==> src/rtl/fxp_pkg.sv <==
// fxp_pkg: shared fixed-point widths, limits and default fraction size
package fxp_pkg;
    localparam int FRAC_DEFAULT = 8;
    localparam int Q_WIDTH = 16;
    localparam int PROD_WIDTH = 32;
    localparam logic [Q_WIDTH-1:0] MAX_POS = 16'h7FFF;
    localparam logic [Q_WIDTH-1:0] MAX_NEG = 16'h8000;
endpackage

==> src/rtl/fxp_round_sat.sv <==
// fxp_round_sat: round-half-away-from-zero of a product magnitude and Q-format saturation
//   mag  : unsigned product magnitude            -> r    : rounded magnitude (33 bits)
//   sign : sign of the registered rounded value,
//   rq   : registered rounded magnitude          -> data : two's-complement result, sat : clamped
module fxp_round_sat import fxp_pkg::*; #(
    parameter int FRAC = FRAC_DEFAULT
) (
    input  logic [PROD_WIDTH-1:0] mag,
    output logic [PROD_WIDTH:0]   r,
    input  logic                  sign,
    input  logic [PROD_WIDTH:0]   rq,
    output logic [Q_WIDTH-1:0]    data,
    output logic                  sat
);
    // Adding half an LSB before truncating a magnitude rounds half away from zero.
    localparam logic [PROD_WIDTH:0] HALF = (33'd1 << FRAC) >> 1;
    localparam logic [PROD_WIDTH:0] POS_LIM = {{(PROD_WIDTH+1-Q_WIDTH){1'b0}}, MAX_POS};
    localparam logic [PROD_WIDTH:0] NEG_LIM = {{(PROD_WIDTH+1-Q_WIDTH){1'b0}}, MAX_NEG};
    logic pos_ovf;
    logic neg_ovf;
    always_comb begin
        r = ({1'b0, mag} + HALF) >> FRAC;
        pos_ovf = !sign && rq > POS_LIM;
        neg_ovf = sign && rq > NEG_LIM;
        sat = pos_ovf || neg_ovf;
        data = pos_ovf ? MAX_POS : neg_ovf ? MAX_NEG : sign ? -rq[Q_WIDTH-1:0] : rq[Q_WIDTH-1:0];
    end
endmodule

==> src/rtl/fxp_product_formatter.sv <==
// fxp_product_formatter: two-stage pipeline turning a sign/magnitude product into a saturated Q-format word
//   clk, rst                          : clock, asynchronous active-high reset
//   in_valid/in_ready, in_sign,
//   in_mag_hi/in_mag_lo               : product input handshake and payload
//   out_valid/out_ready, out_data,
//   out_sat                           : formatted result handshake and payload
//   sat_count                         : saturated results delivered, sticks at 0xFFFF
module fxp_product_formatter import fxp_pkg::*; #(
    parameter int FRAC = FRAC_DEFAULT
) (
    input  logic               clk,
    input  logic               rst,
    input  logic               in_valid,
    output logic               in_ready,
    input  logic               in_sign,
    input  logic [15:0]        in_mag_hi,
    input  logic [15:0]        in_mag_lo,
    output logic               out_valid,
    input  logic               out_ready,
    output logic [Q_WIDTH-1:0] out_data,
    output logic               out_sat,
    output logic [15:0]        sat_count
);
    logic                s1_valid;
    logic                s1_sign;
    logic [PROD_WIDTH:0] s1_r;
    logic [PROD_WIDTH:0] r;
    logic [Q_WIDTH-1:0]  data;
    logic                sat;
    logic                s2_adv;

    fxp_round_sat #(.FRAC(FRAC)) u_round_sat (
        .mag  ({in_mag_hi, in_mag_lo}),
        .r    (r),
        .sign (s1_sign),
        .rq   (s1_r),
        .data (data),
        .sat  (sat)
    );

    assign s2_adv = !out_valid || out_ready;
    // S1 empties into S2 whenever S2 advances, so a full S1 can still accept.
    assign in_ready = !s1_valid || s2_adv;

    always_ff @(posedge clk or posedge rst) begin
        if (rst) begin
            s1_valid <= 1'b0;
            s1_sign <= 1'b0;
            s1_r <= '0;
            out_valid <= 1'b0;
            out_data <= '0;
            out_sat <= 1'b0;
            sat_count <= '0;
        end else begin
            if (in_ready) begin
                s1_valid <= in_valid;
                if (in_valid) begin
                    s1_sign <= in_sign;
                    s1_r <= r;
                end
            end
            if (s2_adv) begin
                out_valid <= s1_valid;
                if (s1_valid) begin
                    out_data <= data;
                    out_sat <= sat;
                end
            end
            if (out_valid && out_ready && out_sat && sat_count != 16'hFFFF)
                sat_count <= sat_count + 16'd1;
        end
    end
endmodule

==> config.mk <==
export PLATFORM = asap7
export DESIGN_NAME = fxp_product_formatter
export DESIGN_NICKNAME = d
export VERILOG_FILES = /design/src/rtl/fxp_pkg.sv /design/src/rtl/fxp_round_sat.sv /design/src/rtl/fxp_product_formatter.sv
export SDC_FILE = /design/constraint.sdc
export NUM_CORES = 1
export LEC_CHECK = 0
export ABC_CLOCK_PERIOD_IN_PS = 620
export BUFFER_PORTS_ARGS = -buffer_cell BUFx2_ASAP7_75t_R
export CORE_ASPECT_RATIO = 0.7
export CORE_MARGIN = 2.5
export CORE_UTILIZATION = 50
export CORNER = WC
export DETAILED_ROUTE_END_ITERATION = 10
export PLACE_DENSITY = 0.81
export SYNTH_ARGS = -nofsm -noshare
export SYNTH_HDL_FRONTEND = slang
export SYNTH_SLANG_ARGS = --single-unit
==> constraint.sdc <==
# times in ps, capacitances in fF
create_clock -name clk -period 620 [get_ports clk]
set_clock_uncertainty 10 [all_clocks]
set_input_delay 124 -clock clk [delete_from_list [all_inputs] [get_ports clk]]
set_output_delay 124 -clock clk [all_outputs]
set_load 10 [all_outputs]
==> results by group, run 1 <==
Outcome
  • Status: completed

Critical path
  • Critical path required time: around 660 ps
  • Worst R2R Path Depth: 5
  • Slowest stage delay, CP: approximately 120 ps
  • CP Launch Type: register
  • CP Capture Type: register
  • WP data arrival: around 570 ps
  • Critical path class: register to register
  • Slowest stage cell, crit path: DFFASRHQNx1
  • CP cell instances: AND4x1 > AND2x4 > AOI211x1 > OR4x1 > AOI22x1
  • Critical-path maximum fanout: 13

Global route
  • Gr ovfl total: 0
  • Largest net degree at the start of global routing: 53
  • Number of global-route vias before repair: 3369
  • First-pass GRT wire length: approximately 1700 um
  • Total track usage: around 5.3%

Drt
  • DRT iter0 DRCs: between 100 and 150
  • Drt pass-1 iters: 2
  • Vias per cell: slightly below 7
  • Wire length per cell: about 1.9 um
  • Vias: 3723
  • Detailed Route WL: about 1000 um
  • Post-route DRC: 0
  • Post-route ant nets: 0

Synthesis
  • Async SR Flop Fraction: 100%
  • Top cell type's share of synthesized area: between 40 and 50%
  • Syn Area/Cell: about 0.15 sq um
  • Adder and majority cell fraction of the synthesized area: 0%
  • Synth Flop Type: DFFASRHQNx1
  • Seq cells post-synth: between 60 and 70
  • Sequential share of the synthesized area: between 40 and 50%
  • Main combinational cell family by area after synthesis: simple AND/OR/NAND/NOR gates
  • Xor/xnor share of the synthesized area: 10.5%
  • Post-Syn Area: 54.2 sq um
  • Post-synthesis compound-gate area fraction: about a fifth
  • Leading area contributor after synthesis: DFFASRHQNx1
  • Synth cell count leaders: DFFASRHQNx1, INVx1, OA21x2
  • Synth area leaders: DFFASRHQNx1, XNOR2x2, OA21x2, XOR2x2, AOI22x1
  • Post-synthesis simple-gate area fraction: about a fifth
  • Top-count cell post-synth: DFFASRHQNx1
  • Number of unique standard cell types used by synthesis: 35
  • Mapped Cells: ~360
  • Yosys warnings: 1

Pwr
  • Worst vdd ir: around 1500 uV
  • Total internal power: between 200 and 250 uW
  • Clock power share: a little under a fifth
  • Power share of the combinational group: 45.1%
  • Total power: between 300 and 400 uW
  • PD cells: a little under 6000 mW/mm^2
  • Seq pwr share: between 30 and 40%
  • Switching pwr: approximately 170 uW
  • Leakage power total: 0.549 uW
  • Sw frac: 44.3%

Clock network
  • Post-CTS sizing: 0
  • Longest Clk Path Bufs: 2
  • Root Driver: BUFx4
  • CTS clk-pin slew, worst paths: between 30 and 40 ps
  • Number of H-tree levels: 3
  • CTS tree: built
  • Worst skew pair latency: approximately 90 ps
  • Sink Count: slightly above 60
  • Hold-fix buffers, CTS: 0
  • Postcts setup bufs: 0
  • CTS Buf Count: 9

Floorplan
  • Die Wd: about 17 um
  • Rows: 31
  • Die Height: ~14 um
  • Top-Level Pins: 72
  • Die ar.: about 240 sq um
  • Core area: slightly above 100 sq um
  • Starting Density: between 50 and 60%

Place
  • Hpwl dp: 831 um
  • IO buf count: between 60 and 70
  • GP Congestion: ~0.53
  • Inst Count DP: around 530

Flow run
  • Max cap viols: 0

STA
  • Pins Over Slew Limit: 0
  • TNS Setup: 0 ps
  • Fmax: between 1500 and 2000 MHz
  • Slew margin rel.: between 20% and 30%
  • Final Hold Viols: 0
  • Final hold slack: around 57 ps
  • Worst-Margin Slew: 240 ps
  • Final period util: approximately 85%
  • Final setup violating endpoints: 0
  • RSZ-0062 raised after global routing: false
  • Min Clock Period, post-route: 526 ps

Finish
  • Share of post-route cells with drive strength above 1: between 30% and 40%
  • Non-Filler Instances: 550
  • Ant. Diodes: 0
  • Synth-to-layout area growth: 17.7%
  • Nets: 520

Worst hold path
  • Worst hold path type: input port to register
  • Hold Path Depth: 2
-- through the flow --
step | cell area [sq um] | util [%] | setup WS [ps]
finish | 63.8 | 61.6 | 94.0
global route | 63.8 | 61.6 | 69.4
CTS | 63.8 | 61.6 | 95.6
detailed placement | 62.0 | 59.9 | 101
global placement | 62.0 | 59.9 | 106
floorplan | 56.8 | - | 155
-- cells in the final DEF, fill, tap and decap left out, drive strengths merged --
| cell type | n |
|---|---|
| AND2 | 7 |
| AND3 | 21 |
| AND4 | 15 |
| AND5 | 7 |
| AO21 | 12 |
| AO22 | 1 |
| AO32 | 4 |
| AOI21 | 13 |
| AOI211 | 10 |
| AOI22 | 14 |
| AOI221 | 2 |
| BUF | 81 |
| DFFASRHQN | 61 |
| INV | 45 |
| NAND2 | 22 |
| NOR2 | 8 |
| NOR3 | 1 |
| OA21 | 28 |
| OA211 | 2 |
| OAI21 | 2 |
| OR2 | 6 |
| OR3 | 20 |
| OR4 | 10 |
| TIEHI | 61 |
| XNOR2 | 19 |
| XOR2 | 16 |
-- logic make-up (layout without fill, tap and decap cells) --
logic type | after synthesis | in the layout
other | 1 | 61
AND/OR/NAND/NOR | 117 | 117
XOR/XNOR | 35 | 35
AO/OA/AOI/OAI | 88 | 88
buffers and inverters | 59 | 126
flip-flops | 61 | 61
-- power groups by stage --
stage	Clock [uW]	Sequential, uW	Combinational [uW]
2_1_floorplan	0	136	144
6_report	69.2	138	171
4_1_cts	69.4	138	172
3_3_place_gp	0	140	171
3_5_place_dp	0	141	172
5_1_grt	72.8	141	178
-- flip-flops by register name, summed over array words and instances (netlist names) --
signal and flops:
sat_count 16, s1_valid 1, out_valid 1, s1_r 25, s1_sign 1, out_data 16
out_sat 1
-- metal layers --
layer	vias up	GRT usage, %	wire [um]
M1	1443	-	-
M2	2020	12.9	427
M3	224	8.98	448
M4	36	3.38	148
M5	0	1.08	24
M6	0	0	0
M7	-	0	0
-- critical path: cells and delay by family (launching register included) --
family             cells  cell delay, ps
DFF                    1             118
and+or+nand+nor        3             243
AOI/OAI and AO/OA      2             118
-- path summary, 6_finish.rpt --
kind                          start             to  slack [ps]
min                         in_sign        s1_sign          57
max                         s1_r[0]    out_data[9]          94
min reg2reg                s1_valid      out_valid          72
max reg2reg                 s1_r[0]    out_data[9]          94
min in group asynchronous       rst       s1_r[19]          73
max in group asynchronous       rst  sat_count[13]         382
-- final cells by class --
type,count,area (sq um)
Clock inverter,4,0.350
Multi-Input combinational cell,240,27.5
Clock buffer,12,1.40
Tie cell,61,2.67
Sequential cell,61,23.1
Inverter,41,1.82
Tap cell,62,1.81
Timing Repair Buffer,69,5.07
Fill cell,534,39.7
(Power assumes the default switching activity.)
==> inputs of run 2 (changes only) <==
--- a/config.mk
+++ b/config.mk
@@ -5,14 +5,15 @@
 export SDC_FILE = /design/constraint.sdc
 export NUM_CORES = 1
 export LEC_CHECK = 0
-export ABC_CLOCK_PERIOD_IN_PS = 620
+export ABC_AREA = 1
+export ABC_CLOCK_PERIOD_IN_PS = 520
 export BUFFER_PORTS_ARGS = -buffer_cell BUFx2_ASAP7_75t_R
 export CORE_ASPECT_RATIO = 0.7
 export CORE_MARGIN = 2.5
 export CORE_UTILIZATION = 50
 export CORNER = WC
 export DETAILED_ROUTE_END_ITERATION = 10
-export PLACE_DENSITY = 0.81
+export PLACE_DENSITY = 0.8
 export SYNTH_ARGS = -nofsm -noshare
 export SYNTH_HDL_FRONTEND = slang
 export SYNTH_SLANG_ARGS = --single-unit
==> constraint.sdc (replaced) <==
# times in ps, capacitances in fF
create_clock -name clk -period 520 [get_ports clk]
set_clock_uncertainty 10 [all_clocks]
set_input_delay 104 -clock clk [delete_from_list [all_inputs] [get_ports clk]]
set_output_delay 104 -clock clk [all_outputs]
set_load 10 [all_outputs]
==> run 2 against run 1 <==
Setup slack got worse by 63 ps. Register-to-register slack lost 63 ps. Non-clock buffer count increased by 15. Critical path type unchanged.
==> results by group, run 2 <==
Outcome
  • Status: completed

STA
  • Final period util: 94.1% (+9.2 points)
  • Fmax: 2040 MHz (+7.5%)
  • Final worst slack: 30.8 ps (-63.2 ps)
  • Worst-Margin Slew: 210 ps (-29.8 ps)
  • Pins Over Slew Limit: 0 (unchanged)
  • TNS Setup: 0 ps (unchanged)
  • Final hold slack: 31.6 ps (-25.2 ps)
  • Final setup violating endpoints: 0 (unchanged)
  • Final Hold Viols: 0 (unchanged)
  • RSZ-0062 raised after global routing: false
  • Slew margin rel.: 34.4% (+9.3 points)
  • Min Clock Period, post-route: 489 ps (-36.8 ps)

Pwr
  • Worst vdd ir: 2110 uV (+42%)
  • PD cells: 5600 mW/mm^2 (-5.5%)
  • Leakage power total: 0.672 uW (+22%)

Finish
  • Leading cell type in the layout, fill and taps excluded: BUFx2
  • Non-Filler Instances: 662 (+20%)
  • Nets: 628 (+21%)
  • Synth-to-layout area growth: 18.8%
  • Max reg flops: 25 (unchanged)
  • Biggest regs: s1_r: 25 flops, out_data: 16 flops, sat_count: 16 flops
  • Cell area after layout: 72.3 sq um (+13%)
  • Most frequent cells in the layout: BUFx2, INVx1, DFFASRHQNx1, TIEHIx1, NAND2x1
  • Reg with most FFs: s1_r
  • Ant. Diodes: 0 (unchanged)
  • Share of post-route cells with drive strength above 1: 31.9% (-1.9 points)

Synthesis
  • Yosys warnings: 1 (unchanged)
  • Sequential share of the synthesized area: 38.0% (-4.7 points)
  • Post-Syn Area: 60.9 sq um (+12%)
  • Top-count cell post-synth: INVx1
  • Async SR Flop Fraction: 100% (unchanged)
  • Syn Area/Cell: 0.135 sq um (-10%)
  • Seq cells post-synth: 61 (unchanged)
  • Synth area leaders: DFFASRHQNx1, XOR2x2, NAND2x1, NOR2x1, AND2x2
  • Top cell type's share of synthesized area: 38.0% (-4.7 points)
  • Synth Flop Type: DFFASRHQNx1
  • Leading area contributor after synthesis: DFFASRHQNx1
  • Mapped Cells: 451 (+25%)
  • Number of unique standard cell types used by synthesis: 31 (-11%)
  • Synth cell count leaders: INVx1, DFFASRHQNx1, NAND2x1

Drt
  • Drt pass-1 iters: 2 (unchanged)
  • DRT iter0 DRCs: 116 (+6.4%)
  • Post-route DRC: 0 (unchanged)
  • Post-route ant nets: 0 (unchanged)
  • Wire length per cell: 1.73 um (-9.5%)
  • Vias per cell: 6.15 (-9.2%)
  • Detailed Route WL: 1140 um (+9.0%)
  • DR WL M3: 485 um (+8.3%)
  • Wl on M2: 499 um (+17%)
  • Vias: 4070 (+9.3%)
  • WL M4: 132 um (-11%)

Floorplan
  • Die ar.: 259 sq um (+8.2%)
  • Core area: 117 sq um (+13%)
  • Starting Density: 52.1% (-0.29 points)
  • Top-Level Pins: 72 (unchanged)
  • Rows: 33 (+6.5%)
  • Die Height: 14.2 um (+3.8%)
  • Die Wd: 18.2 um (+4.3%)

Global route
  • Number of global-route vias before repair: 3668 (+8.9%)
  • Gr ovfl total: 0 (unchanged)
  • First-pass GRT wire length: 1820 um (+7.4%)
  • Largest net degree at the start of global routing: 44 (-17%)
  • Total track usage: 5.45% (+0.10 points)

Critical path
  • Critical-path maximum fanout: 7 (-6)
  • Critical path required time: 576 ps (-87 ps)
  • WP data arrival: 545 ps (-24 ps)
  • Crit path from: sat_count[1]
  • CP Launch Type: register
  • R2R Setup Slk: 31 ps (-63 ps)
  • Critical path class: register to register
  • Worst R2R Start: sat_count[1]
  • Reg2Reg Capture Point: sat_count[9]
  • CP Capture Type: register
  • Worst R2R Path Depth: 7 (+2)

Clock network
  • Postcts setup bufs: 0 (unchanged)
  • Hold-fix buffers, CTS: 0 (unchanged)
  • Root Driver: BUFx4
  • Post-CTS sizing: 0 (unchanged)
  • Sink Count: 61 (unchanged)
  • CTS clk-pin slew, worst paths: 33 ps (+3 ps)
  • Worst skew pair latency: 91 ps (about the same)
  • Number of H-tree levels: 3 (unchanged)
  • Longest Clk Path Bufs: 2 (unchanged)
  • CTS Buf Count: 9 (unchanged)
  • CTS tree: built

Place
  • GP Congestion: 0.549 (+4.4%)
  • Setup Slack @ Placement: 34.8 ps (-66.5 ps)
  • Inst Count DP: 646 (+21%)
  • IO buf count: 64 (unchanged)
  • Hpwl dp: 957 um (+15%)
  • DP Area: 70.5 sq um (+14%)

Worst hold path
  • Worst hold path type: input port to register
  • Hold Path Depth: 2 (unchanged)
  • Hold endpoint: s1_sign
  • Hold Startpoint: in_sign

Flow run
  • Max cap viols: 0 (unchanged)
[run 2: cell count changes after synthesis, moves of 9 or more]
cell	change
AOI211x1	-9
NAND3x1	+16
XNOR2x2	-10
NAND2x1	+26
OA21x2	-23
OR3x1	-15
XOR2x2	+16
INVx1	+27
NOR2x1	+32
OAI21x1	+15
AO21x1	+12
AND2x2	+29
[run 2: kinds of logic after synthesis]
kind of cell           Yosys count  synth area share [%]
buffers and inverters           87                  7.28
AO/OA/AOI/OAI                   79                  14.7
XOR/XNOR                        37                  9.75
flip-flops                      61                  38.0
AND/OR/NAND/NOR                186                  30.2
other                            1                0.0719
[run 2: critical path, stage by stage, from the launching register on]
cell         delay [ps]
DFFASRHQNx1         120
NOR2x1               51
AND4x2               84
AND3x4               55
NAND2x1              37
INVx1                34
NOR2x1               22
XOR2x2               50
[run 2: layout make-up]
class,count,area [sq um]
Clock buffer,12,1.50
Clock inverter,4,0.335
Fill cell,616,44.6
Inverter,72,3.24
Multi-Input combinational cell,302,33.3
Sequential cell,61,23.1
Tap cell,66,1.92
Tie cell,61,2.67
Timing Repair Buffer,84,6.24
[run 2: worst max path at each step]
stage,endpoint,slack (ps),cells past startpoint
detailed placement,sat_count[9],35,7
global placement,sat_count[9],41,7
CTS,sat_count[9],32,7
global route,sat_count[9],17,7
floorplan,sat_count[9],22,7
finish,sat_count[9],31,7
[run 2: layer usage]
metal	part of all wire, %	GRT usage, %
M7	0	0
M6	0	0
M5	2.2	1.39
M4	12	2.67
M3	42	9.54
M2	44	13.1
[run 2: power breakdown]
| group | internal [uW] | switching [uW] |
|---|---|---|
| Combinational | 65.6 | 116 |
| Clock | 44.8 | 41.2 |
| Sequential | 119 | 17.4 |
| Total | 230 | 175 |
[run 2: metrics by stage]
step,total power [uW],utilization [%]
3_3_place_gp,321,60.3
2_1_floorplan,289,-
3_5_place_dp,323,60.3
6_report,405,61.8
4_1_cts,408,61.8
5_1_grt,420,61.8
